**config.mk**
```make
export PLATFORM = asap7
export DESIGN_NAME = iir_sos_tdm_flat
export DESIGN_NICKNAME = d
export VERILOG_FILES = /design/src/rtl/iir_sos_tdm_pkg.sv /design/src/rtl/iir_sos_tdm_if.sv /design/src/rtl/iir_sos_tdm_mac_sat.sv /design/src/rtl/iir_sos_tdm.sv /design/src/flat_wrapper.sv
export SDC_FILE = /design/constraint.sdc
export NUM_CORES = 1
export LEC_CHECK = 0
export ABC_AREA = 1
export CAP_MARGIN = 20
export CORE_MARGIN = 3
export CORE_UTILIZATION = 58
export CORNER = TC
export CTS_BUF_LIST = BUFx8_ASAP7_75t_R BUFx16f_ASAP7_75t_R
export DETAILED_ROUTE_END_ITERATION = 8
export DONT_BUFFER_PORTS = 1
export GPL_TIMING_DRIVEN = 0
export PLACE_DENSITY_LB_ADDON = 0.2
export SLEW_MARGIN = 20
export SYNTH_ARGS = -nofsm -noshare
export SYNTH_HDL_FRONTEND = slang
export SYNTH_SLANG_ARGS = --single-unit
export TNS_END_PERCENT = 1
```
**constraint.sdc**
```tcl
# times in ps, capacitances in fF
create_clock -name CLK -period 1340 [get_ports CLK]
set_clock_uncertainty 5 [all_clocks]
set_input_delay 0 -clock CLK [delete_from_list [all_inputs] [get_ports CLK]]
set_output_delay 0 -clock CLK [all_outputs]
set_load 2 [all_outputs]
```
**src/rtl/iir_sos_tdm_pkg.sv**
```systemverilog
// Shared formats, coefficient indices, FSM states and
// fixed-point helpers for the time-multiplexed biquad cascade.
package iir_pkg;

  localparam int WIX_D  = 3;
  localparam int WFX_D  = 7;
  localparam int WIC_D  = 2;
  localparam int WFC_D  = 8;
  localparam int WIS_D  = 5;
  localparam int WFS_D  = 11;
  localparam int WIO_D  = 14;
  localparam int WFO_D  = 24;
  localparam int NSEC_D = 4;

  localparam int B0 = 0;
  localparam int B1 = 1;
  localparam int B2 = 2;
  localparam int A0 = 3;
  localparam int A1 = 4;
  localparam int A2 = 5;
  localparam int NK = 6;

  typedef enum logic [1:0] {
    IDLE,
    MAC,
    WB,
    DONE
  } state_t;

  // MAC tap order: b0*x, b1*x1, b2*x2, a1*y1, a2*y2
  function automatic int coef_idx(input logic [2:0] tap);
    unique case (tap)
      3'd0:    return B0;
      3'd1:    return B1;
      3'd2:    return B2;
      3'd3:    return A1;
      3'd4:    return A2;
      default: return A0;
    endcase
  endfunction

  function automatic logic signed [63:0] rnd_hu(
    input logic signed [63:0] v,
    input int                 sh
  );
    if (sh <= 0) return v;
    return (v + (64'sd1 <<< (sh - 1))) >>> sh;
  endfunction

  function automatic logic signed [63:0] sat(
    input logic signed [63:0] v,
    input int                 w
  );
    logic signed [63:0] hi;
    logic signed [63:0] lo;
    hi = (64'sd1 <<< (w - 1)) - 64'sd1;
    lo = -hi - 64'sd1;
    if (v > hi) return hi;
    if (v < lo) return lo;
    return v;
  endfunction

endpackage

```
**src/rtl/iir_sos_tdm_if.sv**
```systemverilog
// Sample, coefficient and result bundle of the biquad cascade.
// The source/host side is master, the filter is slave.
interface iir_sos_tdm_if
  import iir_pkg::*;
#(
  parameter int WIX  = WIX_D,
  parameter int WFX  = WFX_D,
  parameter int WIC  = WIC_D,
  parameter int WFC  = WFC_D,
  parameter int WIO  = WIO_D,
  parameter int WFO  = WFO_D,
  parameter int NSEC = NSEC_D
);
  localparam int AW = $clog2(NK * NSEC);

  logic signed [WIX+WFX-1:0] X;
  logic                      CE;
  logic                      READY;
  logic                      COEF_WE;
  logic        [AW-1:0]      COEF_ADDR;
  logic signed [WIC+WFC-1:0] COEF_DATA;
  logic signed [WIO+WFO-1:0] Y;
  logic                      Y_VALID;
  logic                      overflow;

  modport master (
    output X, CE, COEF_WE, COEF_ADDR, COEF_DATA,
    input  READY, Y, Y_VALID, overflow
  );

  modport slave (
    input  X, CE, COEF_WE, COEF_ADDR, COEF_DATA,
    output READY, Y, Y_VALID, overflow
  );

endinterface

```
**src/rtl/iir_sos_tdm_mac_sat.sv**
```systemverilog
// Shared signed MAC: full-precision accumulator, then
// round-half-up and saturation of the section result.
module iir_mac_sat
  import iir_pkg::*;
#(
  parameter int WIS = WIS_D,
  parameter int WFS = WFS_D,
  parameter int WIC = WIC_D,
  parameter int WFC = WFC_D
) (
  input  logic                      CLK,
  input  logic                      RESET,
  input  logic                      en,
  input  logic                      first,
  input  logic                      neg,
  input  logic signed [WIS+WFS-1:0] a,
  input  logic signed [WIC+WFC-1:0] c,
  output logic signed [WIS+WFS-1:0] y,
  output logic                      clip
);
  localparam int WS = WIS + WFS;
  localparam int WA = WS + WIC + WFC + 3;

  logic signed [WA-1:0] acc;
  logic signed [WA-1:0] nxt;
  logic signed [WA-1:0] ae;
  logic signed [WA-1:0] ce;
  logic signed [WA-1:0] p;
  logic signed [63:0]   r;
  logic signed [63:0]   s;

  assign ae = WA'(a);
  assign ce = WA'(c);
  assign p  = ae * ce;

  always_comb begin
    nxt = first ? '0 : acc;
    nxt = neg ? nxt - p : nxt + p;
  end

  always_ff @(posedge CLK) begin
    if (!RESET)  acc <= '0;
    else if (en) acc <= nxt;
  end

  always_comb begin
    r    = rnd_hu(64'(acc), WFC);
    s    = sat(r, WS);
    clip = (s != r);
    y    = s[WS-1:0];
  end

endmodule

```
**src/rtl/iir_sos_tdm.sv**
```systemverilog
// Cascaded direct-form-I biquads sharing one MAC; coefficient
// RAM, per-section delay lines and the sequencing FSM live here.
module iir_sos_tdm
  import iir_pkg::*;
#(
  parameter int WIX  = WIX_D,
  parameter int WFX  = WFX_D,
  parameter int WIC  = WIC_D,
  parameter int WFC  = WFC_D,
  parameter int WIS  = WIS_D,
  parameter int WFS  = WFS_D,
  parameter int WIO  = WIO_D,
  parameter int WFO  = WFO_D,
  parameter int NSEC = NSEC_D
) (
  input logic          CLK,
  input logic          RESET,
  iir_sos_tdm_if.slave bus
);
  localparam int WS = WIS + WFS;
  localparam int WO = WIO + WFO;
  localparam int NC = NK * NSEC;
  localparam int AW = $clog2(NC);
  localparam int SW = (NSEC > 1) ? $clog2(NSEC) : 1;
  localparam logic [SW-1:0] LAST = SW'(NSEC - 1);

  state_t                    st;
  logic [SW-1:0]             sec;
  logic [2:0]                tap;
  logic [AW-1:0]             caddr;
  logic signed [WIC+WFC-1:0] cram [NC];
  logic signed [WS-1:0]      x1 [NSEC];
  logic signed [WS-1:0]      x2 [NSEC];
  logic signed [WS-1:0]      y1 [NSEC];
  logic signed [WS-1:0]      y2 [NSEC];
  logic signed [WS-1:0]      xs;
  logic signed [WS-1:0]      opnd;
  logic signed [WS-1:0]      ysec;
  logic                      clip;

  assign caddr = AW'(int'(sec) * NK + coef_idx(tap));

  always_comb begin
    opnd = xs;
    unique case (tap)
      3'd1:    opnd = x1[sec];
      3'd2:    opnd = x2[sec];
      3'd3:    opnd = y1[sec];
      3'd4:    opnd = y2[sec];
      default: opnd = xs;
    endcase
  end

  iir_mac_sat #(
    .WIS(WIS),
    .WFS(WFS),
    .WIC(WIC),
    .WFC(WFC)
  ) u_mac (
    .CLK  (CLK),
    .RESET(RESET),
    .en   (st == MAC),
    .first(tap == 3'd0),
    .neg  (tap >= 3'd3),
    .a    (opnd),
    .c    (cram[caddr]),
    .y    (ysec),
    .clip (clip)
  );

  // RAM keeps its contents through reset
  always_ff @(posedge CLK) begin
    if (RESET && st == IDLE && bus.COEF_WE &&
        int'(bus.COEF_ADDR) < NC)
      cram[bus.COEF_ADDR] <= bus.COEF_DATA;
  end

  always_ff @(posedge CLK) begin
    if (!RESET) begin
      st           <= IDLE;
      sec          <= '0;
      tap          <= '0;
      xs           <= '0;
      bus.READY    <= 1'b1;
      bus.Y        <= '0;
      bus.Y_VALID  <= 1'b0;
      bus.overflow <= 1'b0;
      for (int i = 0; i < NSEC; i++) begin
        x1[i] <= '0;
        x2[i] <= '0;
        y1[i] <= '0;
        y2[i] <= '0;
      end
    end else begin
      bus.Y_VALID <= 1'b0;
      unique case (st)
        IDLE: begin
          if (bus.CE) begin
            xs        <= WS'(bus.X) <<< (WFS - WFX);
            sec       <= '0;
            tap       <= '0;
            bus.READY <= 1'b0;
            st        <= MAC;
          end
        end
        MAC: begin
          if (tap == 3'd4) st <= WB;
          else             tap <= tap + 3'd1;
        end
        WB: begin
          x2[sec] <= x1[sec];
          x1[sec] <= xs;
          y2[sec] <= y1[sec];
          y1[sec] <= ysec;
          xs      <= ysec;
          tap     <= '0;
          if (clip) bus.overflow <= 1'b1;
          if (sec == LAST) begin
            st <= DONE;
          end else begin
            sec <= sec + SW'(1);
            st  <= MAC;
          end
        end
        DONE: begin
          bus.Y       <= WO'(xs) <<< (WFO - WFS);
          bus.Y_VALID <= 1'b1;
          bus.READY   <= 1'b1;
          st          <= IDLE;
        end
        default: st <= IDLE;
      endcase
    end
  end

endmodule

```
**src/flat_wrapper.sv**
```systemverilog
// flat-port wrapper written by rule: the top's interface ports become plain ports
module iir_sos_tdm_flat import iir_pkg::*;
#(
  parameter int WIX  = WIX_D,
  parameter int WFX  = WFX_D,
  parameter int WIC  = WIC_D,
  parameter int WFC  = WFC_D,
  parameter int WIS  = WIS_D,
  parameter int WFS  = WFS_D,
  parameter int WIO  = WIO_D,
  parameter int WFO  = WFO_D,
  parameter int NSEC = NSEC_D
)
  (CLK, RESET, bus_X, bus_CE, bus_COEF_WE, bus_COEF_ADDR, bus_COEF_DATA, bus_READY, bus_Y, bus_Y_VALID, bus_overflow);
  iir_sos_tdm_if #(.WIX(WIX), .WFX(WFX), .WIC(WIC), .WFC(WFC), .WIO(WIO), .WFO(WFO), .NSEC(NSEC)) bus_i ();
  input logic CLK;
  input logic RESET;
  input wire logic [$bits(bus_i.X)-1:0] bus_X;
  input wire logic [$bits(bus_i.CE)-1:0] bus_CE;
  input wire logic [$bits(bus_i.COEF_WE)-1:0] bus_COEF_WE;
  input wire logic [$bits(bus_i.COEF_ADDR)-1:0] bus_COEF_ADDR;
  input wire logic [$bits(bus_i.COEF_DATA)-1:0] bus_COEF_DATA;
  output wire logic [$bits(bus_i.READY)-1:0] bus_READY;
  output wire logic [$bits(bus_i.Y)-1:0] bus_Y;
  output wire logic [$bits(bus_i.Y_VALID)-1:0] bus_Y_VALID;
  output wire logic [$bits(bus_i.overflow)-1:0] bus_overflow;
  assign bus_i.X = bus_X;
  assign bus_i.CE = bus_CE;
  assign bus_i.COEF_WE = bus_COEF_WE;
  assign bus_i.COEF_ADDR = bus_COEF_ADDR;
  assign bus_i.COEF_DATA = bus_COEF_DATA;
  assign bus_READY = bus_i.READY;
  assign bus_Y = bus_i.Y;
  assign bus_Y_VALID = bus_i.Y_VALID;
  assign bus_overflow = bus_i.overflow;
  iir_sos_tdm #(.WIX(WIX), .WFX(WFX), .WIC(WIC), .WFC(WFC), .WIS(WIS), .WFS(WFS), .WIO(WIO), .WFO(WFO), .NSEC(NSEC)) u_core (.CLK(CLK), .RESET(RESET), .bus(bus_i));
endmodule
```
### Word-level counts from Yosys, hierarchy flattened

Memories as Yosys holds them, arrays and structs flattened. A register that Yosys moved wholly into a read port is not among the register bits.
Index checks and enable logic that the tools add are counted.

| word-level totals | value |
|---|---|
| bits in registers | 71 |
| memories kept | 5 |
| word-level logic and storage cells | 109 |
| input port bits | 29 |
| output and inout port bits | 41 |
| memory bits (writable) | 496 |

| cells by class | value |
|---|---|
| $mul | 2 |
| add/subtract/negate cells | 6 |
| equal/unequal tests | 13 |
| $lt $le $gt $ge | 4 |
| reductions and logical operators | 18 |
| multiplexer cells | 52 |

Memory list:

| memory | words | width | read ports | clocked after Yosys merged registers in | write ports | RTL line | text |
|---|---|---|---|---|---|---|---|
| u_core.cram | 24 | 10 | 1 | 0 | 1 | iir_sos_tdm.sv:31 | `logic signed [WIC+WFC-1:0] cram [NC];` |
| u_core.x1 | 4 | 16 | 1 | 1 | 4 | iir_sos_tdm.sv:32 | `logic signed [WS-1:0] x1 [NSEC];` |
| u_core.x2 | 4 | 16 | 1 | 1 | 4 | iir_sos_tdm.sv:33 | `logic signed [WS-1:0] x2 [NSEC];` |
| u_core.y1 | 4 | 16 | 1 | 1 | 4 | iir_sos_tdm.sv:34 | `logic signed [WS-1:0] y1 [NSEC];` |
| u_core.y2 | 4 | 16 | 1 | 1 | 4 | iir_sos_tdm.sv:35 | `logic signed [WS-1:0] y2 [NSEC];` |

Operators by type and width:

| kind | number |
|---|---|
| 2-to-1 mux 64 bit | 4 |
| 2-to-1 mux 16 bit | 5 |
| != test 64 x 22 -> 1 bit | 1 |
| case mux 16 bit (4 select lines) | 1 |
| OR reduction 16 bit | 4 |
| 2-to-1 mux 29 bit | 2 |
| 2-to-1 mux 2 bit | 17 |
| case mux 16 bit (2 select lines) | 1 |
| adder 29 x 9 -> 30 bit (second input constant) | 1 |
| adder 29 x 26 -> 29 bit | 1 |
| subtractor 29 x 26 -> 29 bit | 1 |
| multiplier 16 x 10 -> 26 bit | 1 |
| > comparator 22 x 16 -> 1 bit (second input constant) | 1 |
| less-than comparator 22 x 16 -> 1 bit (second input constant) | 1 |
| 2-to-1 mux 1 bit | 15 |
| case mux 3 bit (5 select lines) | 1 |
| case mux 3 bit (3 select lines) | 1 |
| case mux 2 bit (4 select lines) | 1 |
| AND reduction 2 bit | 4 |
| == test 2 bit (second input constant) | 3 |
| == test 3 x 2 -> 1 bit (second input constant) | 2 |
| 2-to-1 mux 3 bit | 2 |
| != test 2 bit (second input constant) | 3 |
| AND reduction 3 bit | 2 |
| other kinds (17) | 20 |

### Longest topological paths before layout

Gate-level depths: netlist of the first run.

| depth | value |
|---|---|
| depth after elaboration | 8 |
| depth in mapped cells | 52 |

### Cells and area by module

From an unflattened synthesis of the first run, not the netlist that was laid out.

| second synthesis, totals | value |
|---|---|
| cells, all modules | 4441 |
| area total of the unflattened synthesis | 532.695 um2 |

Modules (own cells, without submodules):

| module | cells each | seq. area each (um2) | times used | area an instance (um2) |
|---|---|---|---|---|
| iir_sos_tdm | 2909 | 157.464 | 1 | 371.630 |
| iir_mac_sat | 1532 | 8.456 | 1 | 161.065 |

### Worst setup path before layout of the first run

Ideal clock, no wire load.

| timing path | value |
|---|---|
| path kind | register to register |
| from | register u_core.sec[1] |
| to | register u_core.u_mac.acc[28] |
| library setup time | 20.6 ps |
| arrival time | 1419.8 ps |
| data required time | 1314.4 ps |
| cell stages (with the launch flop) | 50 |
| slack | -105.4 ps |
| clock period less this slack | 1445.4 ps |
| cell sequence | DFFHQNx1 -> BUFx2 -> INVx1 -> NOR2x1 -> BUFx2 -> INVx1 -> NAND2x1 -> FAx1 -> BUFx2 -> BUFx2 -> BUFx2 -> OAI21x1 -> NOR2x1 -> OAI21x1 -> AOI21x1 -> NOR2x1 -> BUFx2 -> NOR2x1 -> (+14 left out) -> AO221x1 -> AO221x1 -> AO21x1 -> AO21x1 -> AO21x1 -> AO21x1 -> XNOR2x2 -> INVx1 -> NAND2x1 -> NAND2x1 -> OAI21x1 -> XOR2x2 -> NAND2x1 -> NOR2x1 -> INVx1 -> AOI21x1 -> OAI21x1 -> AOI21x1 |

| on the way | value |
|---|---|
| word-level cells in the longest chain between the ends | 6 |
| elaborated cells on any way between the ends | 7 |
| classes of those cells | add/sub: 3; mul: 2; mux: 1; memory: 1 |

Ends and longest elaborated chain:

| what | RTL line | text |
|---|---|---|
| start, declared | iir_sos_tdm.sv:28 | `logic [SW-1:0] sec;` |
| start signal, assigned | iir_sos_tdm.sv:121 | `sec <= sec + SW'(1);` |
| multiplier 2 x 2 -> 4 bit (*) | iir_sos_tdm.sv:41 | `assign caddr = AW'(int'(sec) * NK + coef_idx(tap));` |
| adder 5 x 4 -> 5 bit (*) | iir_sos_tdm.sv:41 |  |
| memory read (24 x 10 bit) (*) | n/a |  |
| multiplier 16 x 10 -> 26 bit (*) | iir_sos_tdm_mac_sat.sv:34 | `assign p = ae * ce;` |
| adder 29 x 26 -> 29 bit or subtractor 29 x 26 -> 29 bit (tied branches) | iir_sos_tdm_mac_sat.sv:38 | `nxt = neg ? nxt - p : nxt + p;` |
| 2-to-1 mux 29 bit (*) | iir_sos_tdm_mac_sat.sv:38 |  |
| end signal, assigned | iir_sos_tdm_mac_sat.sv:43 | `else if (en) acc <= nxt;` |
| end, declared | iir_sos_tdm_mac_sat.sv:24 | `logic signed [WA-1:0] acc;` |

Every way passes the cells marked *; elsewhere a longest branch is shown, timed or not.
A chain may end at the register's enable or synchronous reset.

==> reports/results.tsv, run 1 <==
stage	metric	value	unit
setup_path	cp_common_cell	AO21x1	
flow_run	cap_violations	0	
clocking	cts_tree	built	
detailed_routing	wirelength	14400	um
layout	fin_nets	4988	
clocking	cts-root-buf	BUFx8	
clocking	cts.sinks	569	
sta	fin_crit	1379	ps
setup_path	required	1431	ps
detailed_routing	firstDrtPassIters	5	
synthesis	yosys_warnings	1	
grt	grt_pass1_wl	20800	um
sta	worst_slack	-39.3	ps
setup_path	r2r-end	u_core.u_mac.acc[23]$_SDFFE_PN0P_	
sta	tightest_slew	183	ps
place	post-place-ws	-213	ps
setup_path	cp_top_family	compound AO/OA/AOI/OAI gates	
outcome	violations	negative setup slack	
setup_path	cp.arrival	1470	ps
layout	n_antenna_cell	0	
detailed_routing	drtIter0Drc	949	
clocking	insertion_delay	115	ps
sta	finalHoldViolCount	0	
synthesis	synth_top_cell_area_share	31.5	%
layout	final_area	574	um2
floorplanning	dieArea	0.00131	mm2
setup_path	cp-start-kind	flop	
synthesis	synthTopCellsByCount	INVx1 (752), AO21x1 (646), DFFHQNx1 (569)	
floorplanning	core-area	893	um2
grt	grt-ovfl-total	0	
clocking	clk_pin_slew	19	ps
floorplanning	start_util	59.0	%
layout	nFillCells	5042	
floorplanning	floorplan.rows	110	
synthesis	synthFlopType	DFFHQNx1	
floorplanning	die_w	36.1	um
clocking	cts_max_level	1	
min_path	hold_class	in -> reg	
place	numPortBuffers	0	
synthesis	synth_area	527	um2
sta	period_share	103	%
setup_path	ff2ff_setup_slack	-39	ps
detailed_routing	avgViaCountPerCell	7.95	
setup_path	cp_num_buf_inv	11	
place	place.gp.congestion	0.635	
sta	finalSetupViolCount	8	
min_path	worstHoldStart	bus_COEF_DATA[6]	
min_path	worstHoldEndpoint	u_core.cram[14][6]$_DFFE_PP_	
sta	max_freq	0.725	GHz
synthesis	synth_cell_types	44	
setup_path	cpMaxStageDelayCell	FAx1	
place	placed_cells	4802	
synthesis	syn_inst	4514	
layout	areaGrowthSynthToFinish	8.95	%
synthesis	yosysSeqAreaShare	31.5	%
setup_path	path_max_fanout	10	
setup_path	crit_type	reg -> reg	
setup_path	end_kind	flop	
detailed_routing	antenna_left	0	
grt	grt_pass1_vias	35500	
place	dp_hpwl	10700	um
floorplanning	die_h	36.1	um
floorplanning	io_pins	70	
synthesis	async_flop_share	0	%
synthesis	avgSynthCellArea	0.117	um2
detailed_routing	drc	0	
clocking	ctsLongestPathBuffers	3	
grt	track_usage	12.7	%
synthesis	synth_top_area_cell	DFFHQNx1	
sta	report.final.slew_viol_count	0	
detailed_routing	avgRoutedWirePerCell	2.81	um
sta	max-slew-margin-rel	42.9	%
synthesis	synth-seq-cells	569	
layout	fin_cells	5125	
setup_path	r2r_cells	44	
grt	grt_max_degree	25	
clocking	numCtsBuffers	31	
outcome	status	finished with violations	
setup_path	critPathMaxStageDelay	78	ps
place	place_area	537	um2
sta	rsz0062_at_grt	true	
min_path	whs_path_depth	7	
layout	drive_gt1_share	25.9	%
detailed_routing	vias	40800	
synthesis	synth_area_leaders	DFFHQNx1 (32%), AO21x1 (11%), NOR2x1 (7.0%)	
synthesis	yosysMostFrequentCell	INVx1	
## kinds of logic (layout without fill, tap and decap cells)
logic type,count (synthesis),after routing,synth area share (%)
DFF,569,569,31.5
and+or+nand+nor,1108,1108,19.1
other,1,13,0.00830
AOI/OAI and AO/OA,1487,1487,29.0
xor gates and xnor gates,135,135,4.12
adders and majority gates,137,137,5.27
buffers and inverters,1077,1400,11.0
## worst max-delay path by stage
stage / start / endpoint / depth (start not counted)
finish: flop / u_core.u_mac.acc[23]$_SDFFE_PN0P_ / 44
global placement: u_core.sec[0]$_SDFFE_PN0P_ / u_core.u_mac.acc[27]$_SDFFE_PN0P_ / 44
CTS: u_core.sec[1]$_SDFFE_PN0P_ / u_core.u_mac.acc[27]$_SDFFE_PN0P_ / 46
detailed placement: u_core.sec[0]$_SDFFE_PN0P_ / u_core.u_mac.acc[27]$_SDFFE_PN0P_ / 44
floorplan: u_core.tap[0]$_SDFFE_PN0P_ / u_core.u_mac.acc[27]$_SDFFE_PN0P_ / 45
global route: u_core.tap[0]$_SDFFE_PN0P_ / u_core.u_mac.acc[28]$_SDFFE_PN0P_ / 48
## cell usage in the layout (no fill, tap or decap), drive strengths merged
master / Yosys / layout
AO32: 204 / 204
OAI22: 2 / 2
AO21: 646 / 646
XOR2: 106 / 106
AO221: 3 / 3
NOR2: 430 / 430
FA: 134 / 134
OR5: 2 / 2
AND3: 56 / 56
NOR3: 11 / 11
XNOR2: 29 / 29
AND5: 5 / 5
CKINVDC: 0 / 4
OAI21: 140 / 140
AOI221: 4 / 4
MAJ: 3 / 3
TIELO: 1 / 13
AOI21: 151 / 151
DFFHQN: 569 / 569
NAND2: 398 / 398
OR2: 7 / 7
OR3: 33 / 33
AO22: 63 / 63
AND4: 6 / 6
NAND3: 18 / 18
BUF: 316 / 620
AOI211: 5 / 5
AND2: 141 / 141
OA21: 240 / 240
OA211: 29 / 29
OR4: 1 / 1
INV: 761 / 776
## layout make-up
| cell class | count | area (um2) | area share (%) |
|---|---|---|---|
| multi-input combinational | 2867 | 304 | 53.0 |
| sequential | 569 | 166 | 28.9 |
| inverter | 761 | 33.9 | 5.90 |
| buffer | 315 | 26.9 | 4.68 |
| timing repair buffer | 267 | 21.0 | 3.66 |
| clock buffer | 38 | 10.7 | 1.87 |
| tap | 276 | 8.05 | 1.40 |
| clock inverter | 19 | 2.51 | 0.437 |
| tie | 13 | 0.569 | 0.0991 |
## worst register-to-register path, delay by kind of cell, from the launching register on
family	cells	stage delay, ps
DFF	1	57
buffers and inverters	11	256
AOI/OAI and AO/OA	17	397
adders and majority gates	5	331
and+or+nand+nor	9	235
xor gates and xnor gates	2	80
## per-layer routing
layer	track usage [%]	part of all wire (%)	wire [um]	up-vias
M2	29.3	34	4840	22300
M4	5.12	17	2420	304
M3	25.4	47	6780	3160
M1	-	-	-	15000
M7	0	0.049	7	-
M6	0.0837	0.14	20	6
M5	2.01	2.4	350	18
## registers in the layout (all words and copies together), names as in the netlist, named ones only
register	cells
u_core.xs	16
u_core.sec	2
u_core.bus.Y_VALID	1
u_core.x1	64
u_core.st	2
u_core.y1	64
u_core.bus.READY	1
u_core.tap	3
u_core.bus.Y	16
u_core.u_mac.acc	29
u_core.x2	64
u_core.y2	64
u_core.bus.overflow	1
u_core.cram	240
## stage by stage
step / hold slack [ps] / TNS (ps) / utilization, %
floorplan: 3.20 / 0 / -
global placement: 4.03 / -1751 / 60.1
detailed placement: 4.46 / -2011 / 60.1
CTS: 1.44 / -294 / 64.1
global route: 7.06 / -731 / 64.2
finish: 10.0 / -267 / 64.2
## timing repair
action	CTS	global route
hold endpoints to repair	497	0
pin swaps	63	34
endpoints found under the setup margin	16	12
resized for setup	109	6
cloned	1	0
setup buffers	68	8
hold buffers	190	0
Power of run 1 is not shown: default switching activity piles up to over one toggle a cycle in this logic, so the estimate is an artifact.
==> run 2, diff against run 1 <==
--- a/config.mk
+++ b/config.mk
@@ -6,7 +6,6 @@
 export NUM_CORES = 1
 export LEC_CHECK = 0
 export ABC_AREA = 1
-export CAP_MARGIN = 20
 export CORE_MARGIN = 3
 export CORE_UTILIZATION = 58
 export CORNER = TC
@@ -14,7 +13,7 @@
 export DETAILED_ROUTE_END_ITERATION = 8
 export DONT_BUFFER_PORTS = 1
 export GPL_TIMING_DRIVEN = 0
-export PLACE_DENSITY_LB_ADDON = 0.2
+export PLACE_DENSITY = 0.79
 export SLEW_MARGIN = 20
 export SYNTH_ARGS = -nofsm -noshare
 export SYNTH_HDL_FRONTEND = slang
==> run 2 against run 1 <==
Effect of this change:
- the run still ends with negative setup slack unresolved
- setup slack worse by 8.3 ps
- die area stayed put
- non-clock buffer count is 8 lower
- via count is 0.58% higher
- sequential cell count stayed put
- critical path depth stayed put
==> reports/results.tsv, run 2 (synthesis gave the netlist of run 1 again) <==
stage	metric	value	unit
outcome	status	finished with violations	
outcome	violations	negative setup slack	
min_path	hold_class	in -> reg	
setup_path	r2r-end	u_core.u_mac.acc[27]$_SDFFE_PN0P_	
detailed_routing	drc	0	
clocking	clk_pin_slew	19	ps
grt	grt-ovfl-total	0	
sta	finalSetupViolCount	9	
floorplanning	core-area	893	um2
layout	final_common_cell	INVx1	
setup_path	critPathMaxStageDelay	61	ps
detailed_routing	firstDrtPassIters	4	
sta	max-slew-margin-rel	45.4	%
detailed_routing	avgRoutedWirePerCell	2.74	um
sta	worst_slack	-47.6	ps
setup_path	r2r_cells	44	
clocking	insertion_delay	113	ps
setup_path	cp_common_cell	AO21x1	
clocking	cts.sinks	569	
layout	fin_nets	4979	
setup_path	ff2ff_setup_slack	-48	ps
floorplanning	io_pins	70	
floorplanning	die_w	36.1	um
sta	finalHoldViolCount	0	
sta	rsz0062_at_grt	true	
floorplanning	start_util	59.0	%
sta	report.final.slew_viol_count	0	
floorplanning	floorplan.rows	110	
layout	layout_common_cells	INVx1 (743), AO21x1 (642), DFFHQNx1 (569)	
setup_path	crit_type	reg -> reg	
clocking	cts_max_level	1	
detailed_routing	antenna_left	0	
clocking	cts-root-buf	BUFx8	
grt	grt_pass1_wl	20600	um
sta	tightest_slew	175	ps
place	place_area	537	um2
layout	nFillCells	4641	
sta	fin_crit	1388	ps
min_path	whs_path_depth	9	
detailed_routing	wirelength	14000	um
flow_run	cap_violations	0	
layout	regMostFlops	u_core.cram	
place	dp_hpwl	10400	um
grt	track_usage	12.4	%
place	place.gp.congestion	0.644	
layout	largest_register_ffs	240	
detailed_routing	vias	41000	
grt	grt_pass1_vias	36200	
clocking	cts_tree	built	
setup_path	cpMaxStageDelayCell	DFFHQNx1	
sta	period_share	104	%
place	numPortBuffers	0	
clocking	numCtsBuffers	30	
floorplanning	dieArea	0.00131	mm2
layout	final_area	572	um2
sta	max_freq	0.721	GHz
setup_path	cp.arrival	1480	ps
setup_path	cp-start-kind	flop	
grt	grt_max_degree	25	
layout	areaGrowthSynthToFinish	8.58	%
layout	drive_gt1_share	25.8	%
min_path	worstHoldEndpoint	u_core.bus.READY$_SDFFE_PN1P_	
clocking	ctsLongestPathBuffers	3	
setup_path	required	1432	ps
setup_path	path_max_fanout	10	
detailed_routing	avgViaCountPerCell	8.02	
floorplanning	die_h	36.1	um
min_path	worstHoldStart	bus_CE	
layout	n_antenna_cell	0	
detailed_routing	drtIter0Drc	875	
setup_path	end_kind	flop	
## run 2: changes by cell type in the layout (fill, tap and decap cells not counted), moves of 2 or more
cell / delta
BUFx2: +10
BUFx3: -11
BUFx6f: -5
CKINVDCx6p67: -2
INVx2: +4
INVx3: -2
INVx6: -2
NOR2x1: -2
NOR2x2: +2
## run 2: worst max path at each step
stage                                   endpoint  cells after the start  slack (ps)                  startpoint
6_report       u_core.u_mac.acc[27]$_SDFFE_PN0P_                     44         -48                        flop
5_1_grt        u_core.u_mac.acc[27]$_SDFFE_PN0P_                     47         -89  u_core.tap[0]$_SDFFE_PN0P_
4_1_cts        u_core.u_mac.acc[27]$_SDFFE_PN0P_                     46         -35  u_core.sec[1]$_SDFFE_PN0P_
3_5_place_dp   u_core.u_mac.acc[27]$_SDFFE_PN0P_                     43        -196  u_core.sec[0]$_SDFFE_PN0P_
3_3_place_gp   u_core.u_mac.acc[27]$_SDFFE_PN0P_                     43        -181  u_core.sec[0]$_SDFFE_PN0P_
2_1_floorplan  u_core.u_mac.acc[27]$_SDFFE_PN0P_                     45         0.3  u_core.tap[0]$_SDFFE_PN0P_
## run 2: layout make-up
class                      instances  area, um2  area share [%]
multi-input combinational       2867        305            53.3
sequential                       569        166            29.0
inverter                         761       33.8            5.91
buffer                           314       26.3            4.60
timing repair buffer             260       20.3            3.54
clock buffer                      38       10.9            1.90
tap                              276       8.05            1.41
clock inverter                    15       1.49           0.260
tie                               13      0.569          0.0994
## run 2: through the flow
| stage | cells | setup slack, ps | hold slack, ps | utilization, % | TNS [ps] |
|---|---|---|---|---|---|
| global route | 5113 | -89.4 | 8.27 | 64.0 | -740 |
| finish | 5113 | -47.6 | 10.1 | 64.0 | -329 |
| CTS | 5105 | -35.3 | 1.47 | 63.9 | -215 |
| detailed placement | 4802 | -196 | 4.09 | 60.1 | -1798 |
| global placement | 4802 | -181 | 3.88 | 60.1 | -1601 |
| floorplan | 4526 | 0.337 | 3.20 | - | 0 |
## run 2: timing repair
item / CTS / global route
endpoints found under the setup margin: 14 / 12
pin swaps: 57 / 32
hold buffers: 189 / 0
setup buffers: 61 / 8
cloned: 2 / 0
resized for setup: 87 / 4
hold endpoints to repair: 445 / 0
## run 2: layer usage
metal	wire length, um	vias to the layer above	track usage, %	share of wire, %
M2	4430	22100	28.0	32
M1	-	15000	-	-
M4	2540	277	5.04	18
M7	5	-	0.0296	0.036
M6	39	5	0.144	0.28
M3	6650	3659	25.2	47
M5	335	30	1.83	2.4
## run 2: critical path: cells and delay by family (launching register included)
kind | cells | cell delay, ps
compound gates | 19 | 464
buf+inv | 11 | 335
flops | 1 | 61
simple gates | 7 | 154
xor+xnor | 2 | 79
fa+ha+maj | 5 | 247
Power of run 2 is left out for the same reason.
==> run 3, diff against run 2 <==
==> constraint.sdc (replaced) <==
# times in ps, capacitances in fF
create_clock -name CLK -period 1200 [get_ports CLK]
set_clock_uncertainty 5 [all_clocks]
set_input_delay 0 -clock CLK [delete_from_list [all_inputs] [get_ports CLK]]
set_output_delay 0 -clock CLK [all_outputs]
set_load 2 [all_outputs]
==> run 3 against run 2 <==
Effect of this change:
- the run still ends with negative setup slack unresolved
- sequential share of layout area fell by 0.14 points
- clock-buffer cell count is 2 lower
- maximum frequency increased by 0.53%
- critical path depth rose by 3
- hold slack worse by 1.7 ps
- global-route usage increased by 0.073 points
- core utilization increased by 0.31 points
- sequential cell count unchanged
- critical path type unchanged
- critical endpoint unchanged
==> reports/results.tsv, run 3 (synthesis gave the netlist of run 1 again) <==
stage	metric	value	unit
clocking	cts_tree	built	
setup_path	cpMaxStageDelayCell	FAx1	
grt	grtUsagem3	25.4	%
sta	finalSetupViolCount	16	
detailed_routing	vias	41000	
floorplanning	io_pins	70	
layout	final_common_cell	INVx1	
outcome	status	finished with violations	
detailed_routing	firstDrtPassIters	4	
floorplanning	floorplan.rows	110	
flow_run	cap_violations	0	
clocking	clk_pin_slew	21	ps
setup_path	cp-start-kind	flop	
outcome	violations	negative setup slack	
setup_path	critPathMaxStageDelay	61	ps
min_path	hold_class	in -> reg	
setup_path	ff2ff_setup_slack	-180	ps
place	place.gp.congestion	0.646	
floorplanning	dieArea	0.00131	mm2
layout	regMostFlops	u_core.cram	
sta	max-slew-margin-rel	42.9	%
clocking	insertion_delay	114	ps
grt	m4_usage	5.13	%
setup_path	cp_num_buf_inv	16	
setup_path	r2r-end	u_core.u_mac.acc[27]$_SDFFE_PN0P_	
layout	largest_register_ffs	240	
detailed_routing	wirelength	14100	um
floorplanning	die_h	36.1	um
clocking	numCtsBuffers	30	
sta	report.final.slew_viol_count	0	
detailed_routing	drc	0	
setup_path	path_depth	47	
grt	grt_max_degree	26	
floorplanning	core-area	893	um2
setup_path	endpoint	u_core.u_mac.acc[27]$_SDFFE_PN0P_	
sta	fin_crit	1380	ps
setup_path	r2r_cells	47	
setup_path	cp_top_family	buffers and inverters	
sta	finalHoldViolCount	0	
layout	fin_cells	5136	
sta	worst_slack	-180	ps
layout	n_antenna_cell	0	
detailed_routing	drtIter0Drc	849	
sta	max_freq	0.725	GHz
layout	layout_common_cells	INVx1 (736), AO21x1 (641), DFFHQNx1 (569)	
grt	grt_busiest_layer	M2	
setup_path	end_kind	flop	
layout	drive_gt1_share	26.3	%
sta	tightest_slew	183	ps
sta	period_share	115	%
setup_path	path_max_fanout	10	
grt	grt-ovfl-total	0	
grt	m2_usage	28.1	%
setup_path	cp.arrival	1468	ps
clocking	cts-root-buf	BUFx8	
sta	rsz0062_at_grt	true	
grt	grt_pass1_wl	20700	um
detailed_routing	avgRoutedWirePerCell	2.74	um
setup_path	crit_type	reg -> reg	
floorplanning	start_util	59.0	%
detailed_routing	antenna_left	0	
layout	fin_nets	5000	
place	dp_hpwl	10400	um
grt	track_usage	12.5	%
layout	nFillCells	4678	
clocking	cts.sinks	569	
grt	grt_pass1_vias	36500	
place	placed_cells	4802	
floorplanning	die_w	36.1	um
clocking	ctsLongestPathBuffers	3	
setup_path	required	1288	ps
detailed_routing	avgViaCountPerCell	7.98	
layout	areaGrowthSynthToFinish	9.10	%
clocking	cts_max_level	1	
place	numPortBuffers	0	
-- run 3: metal layers --
layer	up-vias	routed length [um]
M5	21	345
M1	15000	-
M4	305	2550
M2	22100	4420
M6	2	16
M7	-	4
M3	3560	6750
-- run 3: worst min-delay path by stage --
stage | cells after the start | slack (ps) | startpoint | to
final | 7 | 8 | bus_COEF_ADDR[2] | u_core.cram[14][2]$_DFFE_PP_
after global routing | 7 | 4 | bus_COEF_DATA[6] | u_core.cram[10][6]$_DFFE_PP_
after CTS | 5 | 0.3 | RESET | u_core.xs[0]$_SDFFE_PN0P_
after detailed placement | 1 | 4 | bus_COEF_DATA[7] | u_core.cram[14][7]$_DFFE_PP_
after global placement | 1 | 4 | bus_COEF_DATA[9] | u_core.cram[22][9]$_DFFE_PP_
after floorplan | 1 | 3 | bus_COEF_DATA[1] | u_core.cram[10][1]$_DFFE_PP_
-- run 3: worst register-to-register path, delay by kind of cell, from the launching register on --
| family | cells | stage delay [ps] |
|---|---|---|
| flip-flops | 1 | 54 |
| adder cells (fa/ha/maj) | 5 | 237 |
| AND/OR/NAND/NOR | 7 | 178 |
| XOR/XNOR | 2 | 75 |
| buffers and inverters | 16 | 427 |
| AO/OA/AOI/OAI | 17 | 385 |
-- run 3: timing repair --
item | CTS | global route
setup endpoints to repair | 22 | 18
hold buffers | 192 | 0
gates resized for setup | 106 | 17
hold endpoints to repair | 476 | 0
gates cloned | 1 | 0
setup buffers | 72 | 18
pin swaps | 68 | 61
-- run 3: area by class of cell --
cell class | instances | area [um2] | area share, %
inverter | 761 | 33.9 | 5.90
clock buffer | 36 | 10.4 | 1.81
tap | 276 | 8.05 | 1.40
multi-input combinational | 2867 | 305 | 53.0
timing repair buffer | 283 | 22.4 | 3.90
buffer | 312 | 26.5 | 4.62
clock inverter | 19 | 2.14 | 0.373
sequential | 569 | 166 | 28.9
tie | 13 | 0.569 | 0.0989
-- run 3: metrics by stage --
stage               utilization [%]  hold WS (ps)  cell area (um2)  TNS, ps  setup WS, ps
finish                         64.3          8.43              575    -1836          -180
floorplan                         -          3.20              529    -1158          -137
detailed placement             60.1          4.13              537    -4143          -329
CTS                            64.1         0.349              572    -1759          -172
global route                   64.3          3.66              575    -2350          -213
global placement               60.1          3.88              537    -3921          -318
Power of run 3 is left out for the same reason.
